**config.mk**
```make
export PLATFORM = asap7
export DESIGN_NAME = dll_tx_scheduler
export DESIGN_NICKNAME = d
export VERILOG_FILES = /design/src/rtl/dll_tx_scheduler_pkg.sv /design/src/rtl/dll_tx_age_timer.sv /design/src/rtl/dll_tx_scheduler.sv
export SDC_FILE = /design/constraint.sdc
export NUM_CORES = 1
export LEC_CHECK = 0
export BUFFER_PORTS_ARGS = -buffer_cell BUFx3_ASAP7_75t_R
export CORE_AREA = 1.2 1.2 29.8 30
export CORNER = WC
export DETAILED_ROUTE_END_ITERATION = 8
export DIE_AREA = 0 0 31 31.2
export GPL_TIMING_DRIVEN = 0
export HOLD_SLACK_MARGIN = 8.0
export SYNTH_ARGS = -nofsm -noshare
export SYNTH_HDL_FRONTEND = slang
export SYNTH_SLANG_ARGS = --single-unit
```
**constraint.sdc**
```tcl
# times in ps, capacitances in fF
create_clock -name sclk -period 920 [get_ports sclk]
set_clock_uncertainty 20 [all_clocks]
set_input_delay 138 -clock sclk [delete_from_list [all_inputs] [get_ports sclk]]
set_output_delay 138 -clock sclk [all_outputs]
set_load 10 [all_outputs]
```
**src/rtl/dll_tx_scheduler_pkg.sv**
```systemverilog
// Shared types and default sizing for the DLL transmit scheduler.
//   DEF_*             : default widths and latency limits for the scheduler top
//   tx_sched_state_t  : packet-boundary / locked-source state
//   tx_src_t          : source selected for the current output beat
package dll_tx_scheduler_pkg;

    localparam int unsigned DEF_DATA_W        = 256;
    localparam int unsigned DEF_DLLP_W        = 64;
    localparam int unsigned DEF_ACK_LAT_LIMIT = 64;
    localparam int unsigned DEF_FC_LAT_LIMIT  = 512;
    localparam int unsigned DEF_AGE_W         = 10;

    typedef enum logic [1:0] {
        IDLE,
        SEND_RPL,
        SEND_TLP
    } tx_sched_state_t;

    typedef enum logic [2:0] {
        SRC_NONE,
        SRC_RPL,
        SRC_TLP,
        SRC_ACK,
        SRC_FC
    } tx_src_t;

endpackage

```
**src/rtl/dll_tx_age_timer.sv**
```systemverilog
// Wait-age tracker for one DLLP request; flags the request urgent once it has
// waited LIMIT cycles without a grant.
//   sclk, sreset : clock, synchronous active-high reset
//   req_i        : request pending (held until granted)
//   gnt_i        : grant pulse for this request
//   urgent_o     : request pending and age >= LIMIT
module dll_tx_age_timer #(
    parameter int unsigned AGE_W = 10,
    parameter int unsigned LIMIT = 64
) (
    input  logic sclk,
    input  logic sreset,
    input  logic req_i,
    input  logic gnt_i,
    output logic urgent_o
);

    localparam logic [AGE_W-1:0] AGE_MAX = '1;
    localparam logic [AGE_W-1:0] LIMIT_V = AGE_W'(LIMIT);

    logic [AGE_W-1:0] age;

    // Saturating age; cleared whenever the request is idle or served.
    always_ff @(posedge sclk) begin
        if (sreset || !req_i || gnt_i) begin
            age <= '0;
        end else if (age != AGE_MAX) begin
            age <= age + AGE_W'(1);
        end
    end

    assign urgent_o = req_i && (age >= LIMIT_V);

endmodule

```
**src/rtl/dll_tx_scheduler.sv**
```systemverilog
// Data Link Layer transmit scheduler: shares one PIPE beat slot between
// replayed TLPs, new TLPs, ACK/NAK DLLPs and UpdateFC DLLPs. TLPs run to
// completion once started; aged DLLPs overtake new TLPs at packet boundaries.
//   sclk, sreset                     : clock, synchronous active-high reset
//   ack_req_i/ack_dllp_i/ack_gnt_o   : ACK/NAK DLLP request, content, grant pulse
//   fc_req_i/fc_dllp_i/fc_gnt_o      : UpdateFC DLLP request, content, grant pulse
//   rpl_valid_i/data/eop/rpl_ready_o : replay TLP beat stream
//   tlp_valid_i/data/eop/tlp_ready_o : new TLP beat stream
//   tx_valid_o/tx_data_o/tx_is_dllp_o: registered output beat
//   tx_ready_i                       : framer accepts the output beat
module dll_tx_scheduler
    import dll_tx_scheduler_pkg::*;
#(
    parameter int unsigned DATA_W        = DEF_DATA_W,
    parameter int unsigned DLLP_W        = DEF_DLLP_W,
    parameter int unsigned ACK_LAT_LIMIT = DEF_ACK_LAT_LIMIT,
    parameter int unsigned FC_LAT_LIMIT  = DEF_FC_LAT_LIMIT,
    parameter int unsigned AGE_W         = DEF_AGE_W
) (
    input  logic              sclk,
    input  logic              sreset,
    input  logic              ack_req_i,
    input  logic [DLLP_W-1:0] ack_dllp_i,
    output logic              ack_gnt_o,
    input  logic              fc_req_i,
    input  logic [DLLP_W-1:0] fc_dllp_i,
    output logic              fc_gnt_o,
    input  logic              rpl_valid_i,
    input  logic [DATA_W-1:0] rpl_data_i,
    input  logic              rpl_eop_i,
    output logic              rpl_ready_o,
    input  logic              tlp_valid_i,
    input  logic [DATA_W-1:0] tlp_data_i,
    input  logic              tlp_eop_i,
    output logic              tlp_ready_o,
    output logic              tx_valid_o,
    output logic [DATA_W-1:0] tx_data_o,
    output logic              tx_is_dllp_o,
    input  logic              tx_ready_i
);

    tx_sched_state_t state;
    tx_sched_state_t state_nxt;
    tx_src_t         sel;
    logic            load_en;
    logic            ack_urgent;
    logic            fc_urgent;

    assign load_en = !tx_valid_o || tx_ready_i;

    dll_tx_age_timer #(
        .AGE_W (AGE_W),
        .LIMIT (ACK_LAT_LIMIT)
    ) u_ack_age (
        .sclk     (sclk),
        .sreset   (sreset),
        .req_i    (ack_req_i),
        .gnt_i    (ack_gnt_o),
        .urgent_o (ack_urgent)
    );

    dll_tx_age_timer #(
        .AGE_W (AGE_W),
        .LIMIT (FC_LAT_LIMIT)
    ) u_fc_age (
        .sclk     (sclk),
        .sreset   (sreset),
        .req_i    (fc_req_i),
        .gnt_i    (fc_gnt_o),
        .urgent_o (fc_urgent)
    );

    // Source selection and next state; nothing is selected while the output
    // register cannot load, so handshakes never fire during a stall.
    always_comb begin
        sel       = SRC_NONE;
        state_nxt = state;
        if (load_en && !sreset) begin
            case (state)
                IDLE: begin
                    if (rpl_valid_i)      sel = SRC_RPL;
                    else if (ack_urgent)  sel = SRC_ACK;
                    else if (fc_urgent)   sel = SRC_FC;
                    else if (tlp_valid_i) sel = SRC_TLP;
                    else if (ack_req_i)   sel = SRC_ACK;
                    else if (fc_req_i)    sel = SRC_FC;
                end
                SEND_RPL: if (rpl_valid_i) sel = SRC_RPL;
                SEND_TLP: if (tlp_valid_i) sel = SRC_TLP;
                default:  state_nxt = IDLE;
            endcase
        end
        // A TLP beat with eop closes the packet, including single-beat TLPs.
        case (sel)
            SRC_RPL: state_nxt = rpl_eop_i ? IDLE : SEND_RPL;
            SRC_TLP: state_nxt = tlp_eop_i ? IDLE : SEND_TLP;
            default: ;
        endcase
    end

    assign rpl_ready_o = (sel == SRC_RPL);
    assign tlp_ready_o = (sel == SRC_TLP);
    assign ack_gnt_o   = (sel == SRC_ACK);
    assign fc_gnt_o    = (sel == SRC_FC);

    // State register.
    always_ff @(posedge sclk) begin
        if (sreset) begin
            state <= IDLE;
        end else begin
            state <= state_nxt;
        end
    end

    // Output beat register; data is held when the slot goes empty.
    always_ff @(posedge sclk) begin
        if (sreset) begin
            tx_valid_o   <= 1'b0;
            tx_data_o    <= '0;
            tx_is_dllp_o <= 1'b0;
        end else if (load_en) begin
            tx_valid_o   <= (sel != SRC_NONE);
            tx_is_dllp_o <= (sel == SRC_ACK) || (sel == SRC_FC);
            case (sel)
                SRC_RPL: tx_data_o <= rpl_data_i;
                SRC_TLP: tx_data_o <= tlp_data_i;
                SRC_ACK: tx_data_o <= DATA_W'(ack_dllp_i);
                SRC_FC:  tx_data_o <= DATA_W'(fc_dllp_i);
                default: ;
            endcase
        end
    end

endmodule

```
==> results by group, run 1 <==
Timing
  • TNS Setup: 0 ps
  • RSZ-0062 raised after global routing: false
  • Final worst path period need: 813 ps
  • Worst-Margin Slew: ~110 ps
  • Peak Freq: 1.23 GHz
  • Final slew viol count: 0
  • Slew margin rel.: 64.6%
  • Final hold viol count: 0
  • Setup-failing EPs final: 0
  • Tcrit/Tclk final: 88.4%

Place
  • IO Port Bufs: 909
  • Dpl cell area: 320 um2
  • Cells after DPL: 3144
  • Post-detail-place hpwl: approximately 8.2 mm
  • GPL Wtd Cong: 0.666

Drt
  • Routed Antenna Nets: 0
  • Initial drt markers: around 320
  • Vias per cell: 7.06
  • DRC: 0
  • 1st-pass router iterations: 4
  • DR WL/cell: between 3 and 4 um
  • Detailed-route wire length: just under 10 mm
  • Vias: about 22000

Worst setup path
  • Setup slack, reg-to-reg: between 300 and 400 ps
  • Critical path's largest stage delay: 100 ps
  • Crit path from: u_ack_age.age[9]$_SDFFE_PP0P_
  • Reg-to-reg endpoint: tx_data_o[99]$_SDFFE_PP0P_
  • Cell Chain, Critical Path: AND4x1 -> OR2x2 -> AO31x2 -> BUFx3 -> BUFx2 -> NOR2x1 -> BUFx3
  • Cell mode on critical path: BUFx3
  • Crit path DAT: 655 ps
  • Crit. End Element: output pin
  • Worst setup SP type: flop
  • Worst EP required: 762 ps
  • FF-to-FF Start: u_ack_age.age[9]$_SDFFE_PP0P_
  • Largest delay share family, worst path: buffers and inverters
  • CP endpoint: ack_gnt_o
  • Reg2reg path depth: 8
  • Slowest cell on crit path: DFFHQNx1
  • Critical path depth: 7
  • Buffers & Inverters on Critical Path: 3
  • Critical path type: reg -> out
  • Worst Path Max Fanout: 10

Floorplanning
  • Die area: 967 um2
  • Row cnt: 106
  • Core Box Area: 816 um2
  • Num ports: 911
  • Die height: 31.2 um
  • Starting density of the core: 28.5%
  • Chip Width: 31 um

Hold path
  • Worst Hold Depth: 3
  • Hold WC Path Type: in -> reg

Yosys
  • Main combinational cell family by area after synthesis: compound AO/OA/AOI/OAI gates
  • Syn Area/Cell: 0.118 um2
  • Register bit total from synthesis: 280
  • Compound-Gate Fraction of Synth Area: 31.0%
  • Fraction of the mapped netlist area in adder cells: 0%
  • Synthesized area: roughly 230 um2
  • Fraction of synthesized cell area in xor and xnor cells: 0.690%
  • Share of synthesized registers carrying an async set or reset: 0%
  • Synth Net Count: between 2000 and 3000
  • Ys flop type: DFFHQNx1
  • Yosys Warn Count: 1
  • Simple-gate share of the synthesized area: between 20% and 30%
  • Yosys cell types: 35
  • Synthesized instance count: 1969
  • Register area share after synthesis: 35.1%

Clock tree
  • Setup bufs post-CTS: 0
  • Post-CTS Hold Buffers: 0
  • CTS Buffer Depth: 3
  • CTS HTree Levels: 1
  • CTS Sinks: 280
  • CTS tree: done
  • CTS buffer count: 19
  • Reg clk slew, reported paths: 23 ps
  • Resize count post-CTS: 0
  • Root buf cell: BUFx8
  • Clock Latency Late Sink: 126 ps

Finish
  • Share of cells above drive strength 1: 48.7%
  • # fillers: 4090
  • Area of the multi-input gates: 125 um2
  • Layout area overhead: 40.8%
  • Final Non-Filler Cells: 3177
  • Fin nets: 3548
  • Most common cell after layout, fill and taps aside: BUFx3
  • Reg area: 81.6 um2
  • # diodes: 0
  • Final design area excluding fillers: approximately 330 um2
  • Most frequent cells in the layout: 950 x BUFx3, 331 x NAND2x1, 280 x DFFHQNx1, 268 x INVx1, 263 x OA21x2

Global route
  • Vias in the first global route: 21105
  • Grt M4 use: 7.59%
  • Total GRT Usage: 11.5%
  • Largest net degree at the start of global routing: 22
  • First-pass GRT wire length: 13.5 mm
  • GR peak layer: M2
  • M2 Usage GRT: 22.7%
  • Global-route M3 utilization: 21.4%
  • Overflow after GRT: 0

Power and ir drop
  • Max VDD drop: 0.00144 V
  • Power Dens Cells: between 3000 and 4000 mW/mm2
  • Total chip power: 0.00106 W
  • Leakage: between 4000 and 5000 nW

Job
  • Number of max-cap violations: 0

Status
  • Status: completed
==> layer usage <==
layer  share of wire, %  wire length (um)  up-vias
M1                    -                 -     8378
M5                  8.2               803        6
M2                   34              3280    11511
M6                0.010                 1        0
M4                   16              1580      544
M7                    0                 0        -
M3                   42              4100     1981
==> cell usage after synthesis (all sizes together) (3+ instances only) <==
master / n / share of area (%)
NAND2: 331 / 12
DFFHQN: 280 / 35
INV: 269 / 5.1
OA21: 263 / 12
AO21: 258 / 9.7
AND3: 195 / 7.3
BUF: 168 / 6.1
AOI21: 68 / 3.4
AOI221: 64 / 5.6
AND2: 14 / 0.55
NOR2: 8 / 0.33
OR2: 8 / 0.31
XOR2: 7 / 0.48
OR3: 6 / 0.23
OA211: 5 / 0.25
OR4: 5 / 0.23
OR5: 5 / 0.26
AND4: 3 / 0.13
OAI21: 3 / 0.15
XNOR2: 3 / 0.21
==> sequential cells by signal (all words and copies together), names as in the netlist <==
| signal | cells |
|---|---|
| state | 2 |
| u_fc_age.age | 10 |
| tx_is_dllp_o | 1 |
| tx_data_o | 256 |
| tx_valid_o | 1 |
| u_ack_age.age | 10 |
==> area by class of cell <==
| cell class | count | share of cell area (%) |
|---|---|---|
| buffer | 168 | 4.35 |
| clock buffer | 29 | 2.17 |
| clock inverter | 4 | 0.134 |
| inverter | 269 | 3.60 |
| multi-input combinational | 1252 | 38.1 |
| sequential | 280 | 24.9 |
| tap | 266 | 2.37 |
| timing repair buffer | 909 | 24.3 |
==> report_power, final <==
group	switching, W	internal, W
Sequential	0.0000235	0.000336
Clock	0.000106	0.000126
Combinational	0.000268	0.000191
==> cells by family (layout without fill, tap and decap cells) <==
family / after synthesis / in the layout
buffers and inverters: 437 / 1379
AO/OA/AOI/OAI: 665 / 665
AND/OR/NAND/NOR: 577 / 577
flip-flops: 280 / 280
XOR/XNOR: 10 / 10
==> worst min path at each step <==
stage / startpoint / endpoint / slack, ps
after floorplan: u_fc_age.age[4]$_SDFFE_PP0P_ / u_fc_age.age[4]$_SDFFE_PP0P_ / 55
after global placement: u_fc_age.age[4]$_SDFFE_PP0P_ / u_fc_age.age[4]$_SDFFE_PP0P_ / 58
after detailed placement: u_fc_age.age[4]$_SDFFE_PP0P_ / u_fc_age.age[4]$_SDFFE_PP0P_ / 58
after CTS: rpl_eop_i / state[0]$_SDFFE_PP0P_ / 15
after global routing: rpl_eop_i / state[0]$_SDFFE_PP0P_ / 15
final: rpl_eop_i / state[0]$_SDFFE_PP0P_ / 22
==> worst reg2reg max path: cells and delay by family (launching register included) <==
kind | cells | stage delay [ps]
compound gates | 3 | 144
buf+inv | 2 | 147
flops | 1 | 100
simple gates | 3 | 149
==> metrics by stage <==
stage	hold WS, ps	util, %	setup WS (ps)
2_1_floorplan	54.9	-	309
3_3_place_gp	58.3	39.2	195
3_5_place_dp	58.2	39.2	191
4_1_cts	15.1	40.1	84.5
5_1_grt	14.7	40.1	64.5
6_report	21.9	40.1	107
Note: power is estimated with default switching activity, not from simulation.
==> run 2, diff against run 1 <==
--- a/config.mk
+++ b/config.mk
@@ -6,12 +6,14 @@
 export NUM_CORES = 1
 export LEC_CHECK = 0
 export BUFFER_PORTS_ARGS = -buffer_cell BUFx3_ASAP7_75t_R
-export CORE_AREA = 1.2 1.2 29.8 30
+export CORE_AREA = 1.2 1.2 30.1 30.3
 export CORNER = WC
 export DETAILED_ROUTE_END_ITERATION = 8
-export DIE_AREA = 0 0 31 31.2
+export DIE_AREA = 0 0 31.3 31.5
 export GPL_TIMING_DRIVEN = 0
 export HOLD_SLACK_MARGIN = 8.0
 export SYNTH_ARGS = -nofsm -noshare
 export SYNTH_HDL_FRONTEND = slang
+export SYNTH_HIERARCHICAL = 1
+export SYNTH_MINIMUM_KEEP_SIZE = 0
 export SYNTH_SLANG_ARGS = --single-unit
==> results by group, run 2 <==
Status
  • Status: completed

Worst setup path
  • Worst EP required: between 700 and 800 ps
  • Cell mode on critical path: BUFx2
  • Worst Path Max Fanout: 10
  • Critical path type: reg -> out
  • Cell Chain, Critical Path: AND4x1 -> NOR2x1 -> OR3x1 -> OAI21x1 -> BUFx2 -> BUFx2 -> AND2x2 -> BUFx3
  • Crit path DAT: ~690 ps
  • Crit. End Element: output pin
  • Largest delay share family, worst path: simple AND/OR/NAND/NOR gates
  • Buffers & Inverters on Critical Path: 3
  • Slowest cell on crit path: DFFHQNx1
  • Worst setup SP type: flop
  • Critical path's largest stage delay: approximately 110 ps

Drt
  • Vias per cell: between 7 and 8
  • Initial drt markers: 557
  • Vias: about 25000
  • DRC: 0
  • DR WL/cell: roughly 3.4 um
  • Detailed-route wire length: 10.9 mm
  • Routed Antenna Nets: 0
  • 1st-pass router iterations: 4

Finish
  • Max reg flops: 256
  • Most common cell after layout, fill and taps aside: BUFx3
  • Top reg by flops: tx_data_o
  • # fillers: approximately 4100
  • Share of cells above drive strength 1: roughly 61%
  • Final Non-Filler Cells: 3213
  • Fin nets: approximately 3600
  • Largest regs: tx_data_o (256), u_ack_age/age (10), u_fc_age/age (10)
  • Layout area overhead: 36.5%
  • # diodes: 0
  • Most frequent cells in the layout: 968 x BUFx3, 280 x DFFHQNx1, 276 x INVx1, 257 x AO32x1, 209 x OA211x2
  • Area of the multi-input gates: between 100 and 150 um2
  • Reg area: 81.6 um2

Yosys
  • Share of synthesized registers carrying an async set or reset: 0%
  • Post-synth top area cell: DFFHQNx1
  • Synth Net Count: 2650
  • Yosys Warn Count: 34
  • Synthesized instance count: 2001
  • Top cells by area, synth: DFFHQNx1 31%, AO32x1 11%, OA31x2 11%, BUFx6f 10%, OA211x2 9.3%
  • Register area share after synthesis: 31.1%
  • Top cell type's share of synthesized area: 31.1%
  • Syn Area/Cell: between 0.1 and 0.15 um2
  • Top cells by count, synth: 280 x DFFHQNx1, 276 x INVx1, 257 x AO32x1
  • Synthesized area: approximately 260 um2
  • Ys flop type: DFFHQNx1
  • Register bit total from synthesis: 280
  • Count leader, synth: DFFHQNx1
  • Yosys cell types: 35

Power and ir drop
  • Power Dens Cells: 3120 mW/mm2
  • Flop pwr share: 31.0%
  • P_sw: 0.000403 W
  • Int Pwr: 0.000707 W
  • Clock power frac: 21.4%
  • Leakage: 5080 nW
  • Max VDD drop: 0.00133 V
  • Combinational Power Share: 47.6%
  • Total chip power: ~0.0011 W
  • Net Sw Frac: 36.1%

Place
  • Placement Setup Slack: 193 ps
  • GPL Wtd Cong: 0.738
  • IO Port Bufs: approximately 900
  • Cells after DPL: around 3200
  • Post-detail-place hpwl: 9.01 mm

Clock tree
  • CTS Buffer Depth: 3
  • Setup bufs post-CTS: 0
  • CTS HTree Levels: 1
  • CTS tree: done
  • Clock Latency Late Sink: 129 ps
  • CTS Sinks: 280
  • Reg clk slew, reported paths: around 24 ps
  • CTS buffer count: 19
  • Resize count post-CTS: 0
  • Root buf cell: BUFx8

Timing
  • RSZ-0062 raised after global routing: false
  • Setup-failing EPs final: 0
  • Crit path setup slack, layout: roughly 71 ps
  • Final slew viol count: 0
  • Peak Freq: roughly 1.2 GHz
  • Hold Slack: 27.6 ps
  • Slew margin rel.: 64.2%
  • TNS Setup: 0 ps
  • Final worst path period need: 849 ps
  • Tcrit/Tclk final: 92.3%
  • Final hold viol count: 0
  • Worst-Margin Slew: 115 ps

Global route
  • First-pass GRT wire length: 14.9 mm
  • Overflow after GRT: 0
  • Largest net degree at the start of global routing: 23
  • Total GRT Usage: between 10% and 20%
  • Vias in the first global route: 22861

Hold path
  • Hold WC Path Type: in -> reg

Floorplanning
  • Die height: 31.5 um
  • Die area: 986 um2
  • Starting density of the core: 31.5%
  • Chip Width: 31.3 um
  • Row cnt: 107
  • Num ports: between 900 and 1000
  • Core Box Area: 833 um2

Job
  • Number of max-cap violations: 0
-- run 2: path summary, 6_finish.rpt --
path                                               startpoint                           end  slack [ps]  cells after the start
worst max-delay path            u_ack_age/age[7]$_SDFFE_PP0P_                   tlp_ready_o          71                      8
worst min-delay path                                tlp_eop_i         state[1]$_SDFFE_PP0P_          28                      3
worst max register to register  u_ack_age/age[7]$_SDFFE_PP0P_   tx_data_o[158]$_SDFFE_PP0P_         232                      9
worst min register to register   u_fc_age/age[9]$_SDFFE_PP0P_  u_fc_age/age[9]$_SDFFE_PP0P_          66                      1
-- run 2: through the flow --
| step | instance area, um2 | util [%] |
|---|---|---|
| 3_5_place_dp | 350 | 42.0 |
| 4_1_cts | 358 | 42.9 |
| 6_report | 358 | 42.9 |
| 5_1_grt | 358 | 42.9 |
| 3_3_place_gp | 350 | 42.0 |
| 2_1_floorplan | 262 | - |
-- run 2: cells by family after synthesis --
logic type | count (synthesis) | share of synthesized area (%)
AND/OR/NAND/NOR | 325 | 11.3
AO/OA/AOI/OAI | 689 | 35.4
buffers and inverters | 707 | 22.1
flip-flops | 280 | 31.1
-- run 2: power by group through the flow --
stage / Combinational [W] / Clock, W / Sequential (W)
after global routing: 0.000547 / 0.000251 / 0.000347
final: 0.000531 / 0.000238 / 0.000346
after global placement: 0.000528 / 0 / 0.000355
after floorplan: 0.000382 / 0 / 0.000354
after CTS: 0.000531 / 0.000242 / 0.000346
after detailed placement: 0.000529 / 0 / 0.000355
-- run 2: final cells by class --
| class | instances | area share, % |
|---|---|---|
| Buffer | 429 | 12.8 |
| Multi-Input combinational cell | 1014 | 34.3 |
| Inverter | 278 | 3.41 |
| Clock buffer | 27 | 1.98 |
| Sequential cell | 280 | 22.8 |
| Tap cell | 268 | 2.18 |
| Clock inverter | 6 | 0.269 |
| Timing Repair Buffer | 911 | 22.3 |
-- run 2: timing repair --
item | 4_1_cts | 5_1_grt
hold buffers | 0 | 1
setup endpoints to repair | 0 | 0
endpoints found under the hold margin | 0 | 2
-- run 2: worst reg2reg max path, delay by kind of cell (launching register included) --
family | cells | stage delay (ps)
AO/OA/AOI/OAI | 3 | 177
buffers and inverters | 3 | 190
AND/OR/NAND/NOR | 3 | 167
flip-flops | 1 | 114
-- run 2: per-layer routing --
layer  track usage (%)  part of all wire (%)  wire length, um  up-vias
M7                   0                     0                0        -
M6              0.0190                 0.018                2        0
M5                5.81                   8.1              880        8
M4                7.60                    16             1700      627
M3                23.1                    42             4620     2319
M2                25.5                    34             3730    12915
M1                   -                     -                -     9019
==> run 3, diff against run 2 <==
--- a/config.mk
+++ b/config.mk
@@ -10,8 +10,10 @@
 export CORNER = WC
 export DETAILED_ROUTE_END_ITERATION = 8
 export DIE_AREA = 0 0 31.3 31.5
+export GPL_ROUTABILITY_DRIVEN = 0
 export GPL_TIMING_DRIVEN = 0
 export HOLD_SLACK_MARGIN = 8.0
+export RECOVER_POWER = 25
 export SYNTH_ARGS = -nofsm -noshare
 export SYNTH_HDL_FRONTEND = slang
 export SYNTH_HIERARCHICAL = 1
==> results by group, run 3 (synthesized netlist as in run 2, its figures left out) <==
Status
  • Status: completed

Drt
  • DR WL/cell: 3.41 um
  • Detailed-route wire length: 10.9 mm
  • DRC: 0
  • Vias per cell: 7.77
  • 1st-pass router iterations: 4
  • Vias: 24968
  • Initial drt markers: between 500 and 600
  • Routed Antenna Nets: 0

Timing
  • Setup-failing EPs final: 0
  • Peak Freq: 1.18 GHz
  • Hold Slack: 27.3 ps
  • Final worst path period need: between 800 and 900 ps
  • Slew margin rel.: 63.5%
  • Worst-Margin Slew: 117 ps
  • Final slew viol count: 0
  • Final hold viol count: 0
  • RSZ-0062 raised after global routing: false
  • Tcrit/Tclk final: 92.1%
  • TNS Setup: 0 ps

Finish
  • Share of cells above drive strength 1: 61.5%
  • Layout area overhead: 35.7%
  • # diodes: 0
  • Fin nets: 3582
  • Most frequent cells in the layout: 834 x BUFx3, 319 x BUFx2, 280 x DFFHQNx1, 276 x INVx1, 257 x AO32x1
  • Max reg flops: 256
  • Most common cell after layout, fill and taps aside: BUFx3
  • Top reg by flops: tx_data_o
  • Largest regs: tx_data_o (256), u_ack_age/age (10), u_fc_age/age (10)

Power and ir drop
  • Int Pwr: 0.000700 W
  • Net Sw Frac: 36.3%
  • Flop pwr share: between 30% and 40%
  • Clock power frac: 21.5%
  • Leakage: 4980 nW
  • Power Dens Cells: 3110 mW/mm2
  • P_sw: 0.000402 W
  • Combinational Power Share: 47.3%
  • Max VDD drop: 0.00132 V

Clock tree
  • Clock Latency Late Sink: 129 ps
  • CTS HTree Levels: 1
  • CTS tree: done
  • Reg clk slew, reported paths: 24 ps
  • Resize count post-CTS: 0
  • Post-CTS Hold Buffers: 0
  • CTS Sinks: 280
  • CTS buffer count: 19
  • CTS Buffer Depth: 3
  • Setup bufs post-CTS: 0
  • Root buf cell: BUFx8

Floorplanning
  • Core Box Area: 833 um2
  • Num ports: 911
  • Starting density of the core: 31.5%
  • Row cnt: 107
  • Chip Width: between 30 and 40 um
  • Die area: 986 um2
  • Die height: 31.5 um

Global route
  • Total GRT Usage: 12.6%
  • First-pass GRT wire length: 14.9 mm
  • Largest net degree at the start of global routing: 23
  • Vias in the first global route: 22861
  • Overflow after GRT: 0

Place
  • Post-detail-place hpwl: 9.01 mm
  • IO Port Bufs: 910

Worst setup path
  • FF-to-FF Start: u_ack_age/age[7]$_SDFFE_PP0P_
  • Worst EP required: around 760 ps
  • Worst Path Max Fanout: 10
  • Critical path type: reg -> out
  • Cell mode on critical path: BUFx2
  • Crit path from: u_ack_age/age[7]$_SDFFE_PP0P_
  • Slowest cell on crit path: DFFHQNx1
  • Crit path DAT: 689 ps
  • Cell Chain, Critical Path: AND4x1 -> NOR2x1 -> OR3x1 -> OAI21x1 -> BUFx2 -> BUFx2 -> AND2x2 -> BUFx3
  • Critical path's largest stage delay: around 110 ps
  • Crit. End Element: output pin
  • Worst setup SP type: flop

Hold path
  • Hold WC Path Type: in -> reg
  • Hold Startpoint: tlp_eop_i

Job
  • Number of max-cap violations: 0
## run 3: changes by cell type in the layout (fill, tap and decap cells not counted)
cell,change
BUFx3,-134
BUFx2,+134
## run 3: layout make-up
type | count | area [um2]
fillers | 4176 | 477
clock buffers | 27 | 7.09
plain buffers | 429 | 45.8
repair buffers | 911 | 77.7
well taps | 268 | 7.81
clock inverters | 6 | 0.962
flip-flops and latches | 280 | 81.6
inverters | 278 | 12.2
multi-input cells | 1014 | 123
## run 3: metal layers
| metal | GRT usage, % | wire length [um] | vias up |
|---|---|---|---|
| M1 | - | - | 9019 |
| M2 | 25.5 | 3740 | 12940 |
| M3 | 23.1 | 4630 | 2354 |
| M4 | 7.60 | 1700 | 643 |
| M5 | 5.81 | 878 | 12 |
| M6 | 0.0190 | 2 | 0 |
| M7 | 0 | 0 | - |
## run 3: power groups by stage
stage | Sequential (W) | Combinational (W) | Clock [W]
detailed placement | 0.000355 | 0.000529 | 0
floorplan | 0.000354 | 0.000382 | 0
CTS | 0.000346 | 0.000531 | 0.000242
global route | 0.000347 | 0.000540 | 0.000251
global placement | 0.000355 | 0.000528 | 0
finish | 0.000346 | 0.000524 | 0.000238
## run 3: final timing paths
path	slack [ps]	cells after the start	endpoint
setup / recovery	73	8	tlp_ready_o
hold reg to reg	66	1	u_fc_age/age[9]$_SDFFE_PP0P_
setup reg to reg	232	9	tx_data_o[158]$_SDFFE_PP0P_
hold / removal	27	3	state[1]$_SDFFE_PP0P_
## run 3: critical path: cells and delay by family, from the launching register on
family                 cells  cell delay (ps)
and+or+nand+nor            4              205
buffers and inverters      3              185
DFF                        1              113
AOI/OAI and AO/OA          1               50
## run 3: metrics by stage
stage	total power, W	worst slack (ps)	util, %	cells	instance area [um2]
after floorplan	0.000736	281	-	2001	262
after global placement	0.000882	196	42.0	3179	350
after detailed placement	0.000884	193	42.0	3179	350
after CTS	0.00112	68.8	42.9	3212	358
after global routing	0.00114	50.1	42.7	3213	356
final	0.00111	73.1	42.7	3213	356
